$ cat src/rtl/quant_lane_fifo.sv
// N-lane buffered channel: Low lanes drain through a round-robin merged port with grant lock,
// High lanes drain only through their own per-lane ports.
module quant_lane_fifo #(
    parameter int LANES     = 4,
    parameter int WIDTH     = 8,
    parameter int DEPTH     = 4,
    parameter int PUB_LANES = 1,
    localparam int CW = $clog2(DEPTH + 1),
    localparam int LW = (PUB_LANES > 1) ? $clog2(PUB_LANES) : 1
) (
    input  logic                   clk,
    input  logic                   reset,
    input  logic [LANES-1:0]       in_valid,
    input  logic [LANES*WIDTH-1:0] in_data,
    output logic [LANES-1:0]       in_ready,
    input  logic [LANES-1:0]       flush,
    output logic [LANES-1:0]       out_valid,
    output logic [LANES*WIDTH-1:0] out_data,
    input  logic [LANES-1:0]       out_ready,
    output logic                   pub_valid,
    output logic [WIDTH-1:0]       pub_data,
    output logic [LW-1:0]          pub_lane,
    input  logic                   pub_ready,
    output logic [LANES*CW-1:0]    lane_count
);

    localparam int PW = $clog2(DEPTH);
    localparam int unsigned NPUB = PUB_LANES;

    typedef enum logic {IDLE, LOCKED} arb_state_t;

    logic [WIDTH-1:0] mem    [LANES][DEPTH];
    logic [PW-1:0]    wr_ptr [LANES];
    logic [PW-1:0]    rd_ptr [LANES];
    logic [CW-1:0]    count  [LANES];

    arb_state_t       state;
    logic [LW-1:0]    rr_ptr;
    logic [LW-1:0]    held;
    logic [LW-1:0]    grant_scan;
    logic [LW-1:0]    grant;
    logic [LW-1:0]    next_rr;
    logic             scan_hit;
    logic             sel_nonempty;
    logic             sel_flush;
    logic [WIDTH-1:0] sel_data;
    logic             accept;

    logic [LANES-1:0] nonempty;
    logic [LANES-1:0] push;
    logic [LANES-1:0] pop;

    // Low-lane out_ready bits have no function; Low lanes pop only via the merged port.
    logic unused_low_ready;
    assign unused_low_ready = ^out_ready[NPUB-1:0];

    always_comb begin
        nonempty = '0;
        in_ready = '0;
        for (int unsigned i = 0; i < LANES; i++) begin
            nonempty[i] = (count[i] != '0);
            in_ready[i] = (count[i] < CW'(DEPTH));
        end
    end

    // Circular scan from rr_ptr: first lanes at/after rr_ptr, then lanes before it.
    always_comb begin
        grant_scan = '0;
        scan_hit   = 1'b0;
        for (int unsigned j = 0; j < NPUB; j++) begin
            if (!scan_hit && nonempty[j] && (j >= 32'(rr_ptr))) begin
                scan_hit   = 1'b1;
                grant_scan = LW'(j);
            end
        end
        for (int unsigned j = 0; j < NPUB; j++) begin
            if (!scan_hit && nonempty[j] && (j < 32'(rr_ptr))) begin
                scan_hit   = 1'b1;
                grant_scan = LW'(j);
            end
        end
    end

    always_comb begin
        grant        = (state == LOCKED) ? held : grant_scan;
        sel_nonempty = 1'b0;
        sel_flush    = 1'b0;
        sel_data     = '0;
        for (int unsigned j = 0; j < NPUB; j++) begin
            if (32'(grant) == j) begin
                sel_nonempty = nonempty[j];
                sel_flush    = flush[j];
                sel_data     = mem[j][rd_ptr[j]];
            end
        end
        pub_valid = sel_nonempty;
        pub_data  = sel_nonempty ? sel_data : '0;
        pub_lane  = sel_nonempty ? grant : '0;
        // A flush of the granted lane cancels the accept: no pop, no rr advance.
        accept    = sel_nonempty && pub_ready && !sel_flush;
        next_rr   = (32'(grant) == NPUB - 1) ? '0 : grant + 1'b1;
    end

    always_comb begin
        push = '0;
        pop  = '0;
        for (int unsigned i = 0; i < LANES; i++) begin
            push[i] = in_valid[i] & in_ready[i];
            if (i < NPUB) begin
                pop[i] = accept && (32'(grant) == i);
            end else begin
                pop[i] = nonempty[i] & out_ready[i];
            end
        end
    end

    always_comb begin
        out_valid  = '0;
        out_data   = '0;
        lane_count = '0;
        for (int unsigned i = 0; i < LANES; i++) begin
            lane_count[i*CW +: CW] = count[i];
            if (i >= NPUB) begin
                out_valid[i] = nonempty[i];
                out_data[i*WIDTH +: WIDTH] = nonempty[i] ? mem[i][rd_ptr[i]] : '0;
            end
        end
    end

    always_ff @(posedge clk) begin
        for (int unsigned i = 0; i < LANES; i++) begin
            if (push[i] && !flush[i]) begin
                mem[i][wr_ptr[i]] <= in_data[i*WIDTH +: WIDTH];
            end
        end
    end

    always_ff @(posedge clk) begin
        if (reset) begin
            for (int unsigned i = 0; i < LANES; i++) begin
                wr_ptr[i] <= '0;
                rd_ptr[i] <= '0;
                count[i]  <= '0;
            end
        end else begin
            for (int unsigned i = 0; i < LANES; i++) begin
                if (flush[i]) begin
                    wr_ptr[i] <= '0;
                    rd_ptr[i] <= '0;
                    count[i]  <= '0;
                end else begin
                    if (push[i]) begin
                        wr_ptr[i] <= wr_ptr[i] + 1'b1;
                    end
                    if (pop[i]) begin
                        rd_ptr[i] <= rd_ptr[i] + 1'b1;
                    end
                    if (push[i] && !pop[i]) begin
                        count[i] <= count[i] + 1'b1;
                    end else if (pop[i] && !push[i]) begin
                        count[i] <= count[i] - 1'b1;
                    end
                end
            end
        end
    end

    always_ff @(posedge clk) begin
        if (reset) begin
            state  <= IDLE;
            rr_ptr <= '0;
            held   <= '0;
        end else if (!sel_nonempty || sel_flush) begin
            state <= IDLE;
        end else if (pub_ready) begin
            state  <= IDLE;
            rr_ptr <= next_rr;
        end else begin
            state <= LOCKED;
            held  <= grant;
        end
    end

endmodule

$ cat config.mk
export PLATFORM = asap7
export DESIGN_NAME = quant_lane_fifo
export DESIGN_NICKNAME = d
export VERILOG_FILES = /design/src/rtl/quant_lane_fifo.sv
export SDC_FILE = /design/constraint.sdc
export NUM_CORES = 1
export LEC_CHECK = 0
export ABC_AREA = 1
export BUFFER_PORTS_ARGS = -buffer_cell BUFx4_ASAP7_75t_R
export CAP_MARGIN = 20
export CORE_UTILIZATION = 45
export CORNER = TC
export DETAILED_ROUTE_END_ITERATION = 8
export PLACE_DENSITY = 0.66
export SYNTH_ARGS = -nofsm -noshare
export SYNTH_HDL_FRONTEND = slang
export SYNTH_SLANG_ARGS = --single-unit
export TNS_END_PERCENT = 20
$ cat constraint.sdc
# times in ps, capacitances in fF
create_clock -name clk -period 390 [get_ports clk]
set_clock_uncertainty 20 [all_clocks]
set_input_delay 78 -clock clk [delete_from_list [all_inputs] [get_ports clk]]
set_output_delay 78 -clock clk [all_outputs]
set_load 5 [all_outputs]
==> results of run 1 <==
[metal layers]
| metal | GRT usage [%] | share of wire, % | up-vias |
|---|---|---|---|
| M7 | 0 | 0 | - |
| M4 | 2.84 | 7.6 | 81 |
| M2 | 18.5 | 42 | 3927 |
| M3 | 14.8 | 46 | 289 |
| M5 | 2.53 | 3.7 | 0 |
| M1 | - | - | 3070 |
| M6 | 0 | 0 | 0 |
[metrics by stage]
stage / std cells / power [mW] / TNS [ps] / hold WS (ps) / util [%]
after floorplan: 864 / 0.978 / 0 / 33.7 / -
after global placement: 1028 / 1.05 / 0 / 36.6 / 49.2
after detailed placement: 1028 / 1.05 / 0 / 35.9 / 49.2
after CTS: 1062 / 1.54 / -3.24 / 0.243 / 52.3
after global routing: 1104 / 1.59 / -7.98 / 0.591 / 53.9
final: 1104 / 1.54 / 0 / 7.16 / 53.9
[final timing paths]
kind | cells past startpoint | from | endpoint
min | 2 | in_data[11] | mem[1][3]
min reg2reg | 1 | wr_ptr[2][0] | wr_ptr[2][0]
max reg2reg | 6 | count[0][2] | mem[0][6]
max | 5 | rd_ptr[1][1] | out_data[11]
[state kept, by name (all words and copies together) (netlist names)]
signal / flops
count: 12
rd_ptr: 8
held: 1
state: 1
wr_ptr: 8
mem: 128
[power by group]
group / internal, mW / leakage (nW) / switching (mW)
Combinational: 0.196 / 74.2 / 0.200
Sequential: 0.602 / 35.2 / 0.0546
Clock: 0.286 / 8.79 / 0.205
[repair_timing]
item | in CTS | in global routing
cloned | 0 | 2
gates resized for setup | 6 | 21
hold endpoints to repair | 0 | 104
pin swaps | 2 | 4
hold buffers | 0 | 30
setup buffers | 3 | 10
endpoints found under the setup margin | 33 | 26
[cell type report]
cell class / instances / area, um2 / share of cell area (%)
sequential: 158 / 46.1 / 35.7
tie: 10 / 0.437 / 0.339
multi-input combinational: 578 / 54.2 / 42.1
clock inverter: 9 / 1.98 / 1.54
inverter: 54 / 2.55 / 1.98
timing repair buffer: 158 / 15.3 / 11.9
tap: 114 / 3.32 / 2.58
clock buffer: 22 / 5.00 / 3.88
timing repair inverter: 1 / 0.0583 / 0.0452
[logic make-up (layout without fill, tap and decap cells)]
logic type      Yosys count  in the layout  synth area share [%]
compound gates          329            329                  28.0
flops                   158            158                  41.9
simple gates            246            247                  20.8
xor+xnor                  2              2                 0.292
other cells               1             10                0.0398
buf+inv                 119            244                  8.99
[worst max-delay path: stages (launching register included)]
cell and delay, ps:
DFFHQNx1 60, BUFx4f 35, AO21x1 27, AO21x1 24
AOI21x1 14, BUFx4 34
[synthesized netlist by cell type, drive strengths merged]
cell,instances
INV,54
NAND3,5
AO21,266
NOR2,160
AOI21,37
TIELO,1
AO22,2
BUF,65
OA21,3
AO32,1
AND3,29
XOR2,2
NOR3,1
OR3,9
AND2,10
OR2,1
OAI21,18
NAND2,31
AOI22,2
DFFHQN,158
==> flow_metrics.env, run 1 <==
export IMPL_die_area_um2=311
export IMPL_grt_max_degree=19
export IMPL_fillers=1235
export IMPL_clock_latency_ps=85
export IMPL_final_nets=1025
export IMPL_drive_gt1_share_pct=23.8
export IMPL_critPathKind="register to output port"
export IMPL_worstMarginPinSlew_ps=155
export IMPL_overflow=0
export IMPL_post_place_ws_ps=58.0
export IMPL_die_h_um=17.6
export IMPL_min_path_type="input pin to register"
export IMPL_synth_area_per_cell_um2=0.128
export IMPL_relSlewSlack_pct=51.5
export IMPL_drt_iter0_drc=134
export IMPL_worst_slack_ps=11.9
export IMPL_grt_usage_pct=7.86
export IMPL_arrival_ps=280
export IMPL_maxCapViolations=0
export IMPL_first_global_vias=6718
export IMPL_ys_types=32
export IMPL_dieWidth_um=17.6
export IMPL_cts_path_max_buffers=2
export IMPL_grt_first_pass_wirelength_mm=3.15
export IMPL_hpwl_mm=1.32
export IMPL_seq_area_frac_synth_pct=41.9
export IMPL_synth_seq_cells=158
export IMPL_cts_buffers=17
export IMPL_postRouteAntennaNets=0
export IMPL_rrSetupSlack_ps=90
export IMPL_insertedDiodeCount=0
export IMPL_path_max_fanout=18
export IMPL_ir_drop_mv=3.70
export IMPL_numClockSinks=158
export IMPL_vias=7367
export IMPL_wl_per_cell_um=1.81
export IMPL_final_cell_mix="AO21x1 (261), DFFHQNx1 (157), NOR2x1 (154)"
export IMPL_final_common_cell="AO21x1"
export IMPL_syn_area_um2=110
export IMPL_dr_pass1_iters=6
export IMPL_place_area_um2=118
export IMPL_status="finished, final reports clean"
export IMPL_post_route_period_util_pct=96.9
export IMPL_cts_tree="done"
export IMPL_synthToLayoutAreaGrowth_pct=17.4
export IMPL_start_util_pct=45.9
export IMPL_gp_congestion=0.525
export IMPL_synth_area_top_cells="DFFHQNx1 (42%), AO21x1 (21%), NOR2x1 (12%)"
export IMPL_core_um2=239
export IMPL_stdcell_area_um2=129
export IMPL_powerDensity_mw_per_mm2=12000
export IMPL_setup_viol=0
export IMPL_synth_top_cell_area_share_pct=41.9
export IMPL_wl_m2_um=847
export IMPL_synthCells=855
export IMPL_cts_max_level=4
export IMPL_drv_slew=0
export IMPL_yosys_warnings=1
export IMPL_ios=109
export IMPL_startpoint_type="register"
export IMPL_crit_required_ps=292
export IMPL_wl_m4_um=151
export IMPL_via_per_inst=6.67
export IMPL_wl_m3_um=926
export IMPL_route_detailed_drc=0
export IMPL_fin_crit_ps=378
export IMPL_fmax_mhz=2640
export IMPL_portBuffers=97
export IMPL_clk_pin_slew_ps=16
export IMPL_num_rows=57
export IMPL_drt_total_wl_mm=2.00
export IMPL_cts_root_buf="BUFx4"
export IMPL_power_leakage_nw=118
export IMPL_yosysTopAreaCell="DFFHQNx1"
export IMPL_rsz0062_at_grt="true"
export IMPL_worst_setup_path_end_kind="output port"
export IMPL_hold_viol=0
Power figures use the tool's default switching activity.
==> inputs of run 2 (changes only) <==
Settings changed: SETUP_SLACK_MARGIN set to 30.0.
==> run 2 against run 1 <==
Sequential share of layout area down 0.24 points. First-iteration DRC count is 3.7% lower. Non-clock buffer count increased by 12. Global-route usage grew 0.17 points. Die area is the same.
==> flow_metrics.env, run 2 (same netlist as run 1, synthesis figures left out) <==
export IMPL_status="finished, final reports clean"
export IMPL_power_net_switching_mw=0.460
export IMPL_synthToLayoutAreaGrowth_pct=18.2
export IMPL_post_route_period_util_pct=96.5
export IMPL_maxCapViolations=0
export IMPL_portBuffers=97
export IMPL_start_util_pct=45.9
export IMPL_cts_path_max_buffers=2
export IMPL_seq_power_share_pct=42.5
export IMPL_ir_drop_mv=3.71
export IMPL_reg2reg_to="mem[0][6]"
export IMPL_holdPathEnd="mem[1][19]"
export IMPL_p_int_mw=1.08
export IMPL_setup_viol=0
export IMPL_arrival_ps=278
export IMPL_die_area_um2=311
export IMPL_cts_tree="done"
export IMPL_insertedDiodeCount=0
export IMPL_final_cell_mix="AO21x1 (261), DFFHQNx1 (157), NOR2x1 (154)"
export IMPL_worst_setup_path_end_kind="output port"
export IMPL_grt_max_degree=18
export IMPL_postRouteAntennaNets=0
export IMPL_grt_use_m4_pct=2.84
export IMPL_drv_slew=0
export IMPL_final_common_cell="AO21x1"
export IMPL_cts_root_buf="BUFx4"
export IMPL_power_frac_comb_pct=25.6
export IMPL_drt_total_wl_mm=2.00
export IMPL_num_rows=57
export IMPL_gp_congestion=0.525
export IMPL_fmax_mhz=2660
export IMPL_die_h_um=17.6
export IMPL_numClockSinks=158
export IMPL_grt_usage_pct=8.03
export IMPL_critPathKind="register to output port"
export IMPL_via_per_inst=6.65
export IMPL_largest_reg_flops=128
export IMPL_overflow=0
export IMPL_drive_gt1_share_pct=24.7
export IMPL_top_usage_layer="M2"
export IMPL_crit_required_ps=292
export IMPL_powerDensity_mw_per_mm2=11900
export IMPL_min_path_type="input pin to register"
export IMPL_rsz0062_at_grt="true"
export IMPL_swShare_pct=29.8
export IMPL_wl_per_cell_um=1.80
export IMPL_fin_crit_ps=376
export IMPL_power_leakage_nw=120
export IMPL_route_detailed_drc=0
export IMPL_holdPathStages=2
export IMPL_ios=109
export IMPL_clock_latency_ps=86
export IMPL_core_um2=239
export IMPL_setup_tns_ps=0
export IMPL_cts_max_level=4
export IMPL_dr_pass1_iters=4
export IMPL_path_max_fanout=14
export IMPL_grt_first_pass_wirelength_mm=3.21
export IMPL_dieWidth_um=17.6
export IMPL_hpwl_mm=1.32
export IMPL_rrSetupSlack_ps=92
export IMPL_r2r_start="count[0][2]"
export IMPL_hold_viol=0
export IMPL_grt_util_m3_pct=15.2
export IMPL_startpoint_type="register"
export IMPL_power_mw=1.54
export IMPL_first_global_vias=6831
export IMPL_relSlewSlack_pct=51.4
export IMPL_cts_buffers=17
export IMPL_clockPowerShare_pct=31.8
export IMPL_vias=7415
export IMPL_holdCritStartpoint="in_data[11]"
export IMPL_worstMarginPinSlew_ps=156
export IMPL_clk_pin_slew_ps=18
export IMPL_final_nets=1036
export IMPL_groute_layer_m2_usage_pct=18.8
export IMPL_drt_iter0_drc=129
export IMPL_ff2ff_path_depth=6
run 2: power by group through the flow:
stage	Combinational, mW	Sequential (mW)	Clock (mW)
floorplan	0.311	0.667	0
global placement	0.379	0.672	0
detailed placement	0.381	0.672	0
CTS	0.393	0.657	0.497
global route	0.414	0.660	0.513
finish	0.396	0.656	0.491
run 2: timing repair:
item	in CTS	in global routing
pin swaps	3	1
hold buffers	0	30
gates resized for setup	28	0
setup buffers	21	4
hold endpoints to repair	0	104
gates cloned	1	0
endpoints found under the setup margin	36	36
run 2: stage by stage:
step | area [um2] | utilization [%] | cells | worst slack (ps) | hold WS (ps)
2_1_floorplan | 110 | - | 864 | 86.4 | 33.7
3_3_place_gp | 118 | 49.2 | 1028 | 60.3 | 36.6
3_5_place_dp | 118 | 49.2 | 1028 | 58.0 | 35.9
4_1_cts | 127 | 53.2 | 1081 | 13.5 | 0.243
5_1_grt | 130 | 54.3 | 1115 | 0.915 | 0.591
6_report | 130 | 54.3 | 1115 | 13.8 | 7.25
run 2: how the worst max path moves through the flow:
stage / start / endpoint / slack (ps) / cells past startpoint
floorplan: rd_ptr[0][1] / pub_data[6] / 86 / 6
global placement: count[0][1] / pub_data[0] / 60 / 4
detailed placement: count[0][1] / pub_data[2] / 58 / 4
CTS: rd_ptr[3][1] / out_data[26] / 14 / 5
global route: rd_ptr[3][1] / out_data[31] / 0.9 / 5
finish: rd_ptr[3][1] / out_data[29] / 14 / 5
run 2: cell type report:
class	count	area (um2)
inverter	54	2.60
clock inverter	9	1.98
sequential	158	46.1
tap	114	3.32
timing repair buffer	170	16.3
fill	1242	109
multi-input combinational	578	54.2
tie	10	0.437
clock buffer	22	5.00
run 2: worst max-delay path, cell delays in order (launching register included):
cell and delay, ps:
DFFHQNx1 65, INVx3 26, AO21x1 28, AO21x1 24, AOI21x1 14, BUFx4 33
run 2: metal layers:
layer / wire (um) / up-vias
M7: 0 / -
M1: - / 3092
M2: 854 / 3948
M6: 0 / 0
M4: 143 / 82
M3: 932 / 293
M5: 73 / 0
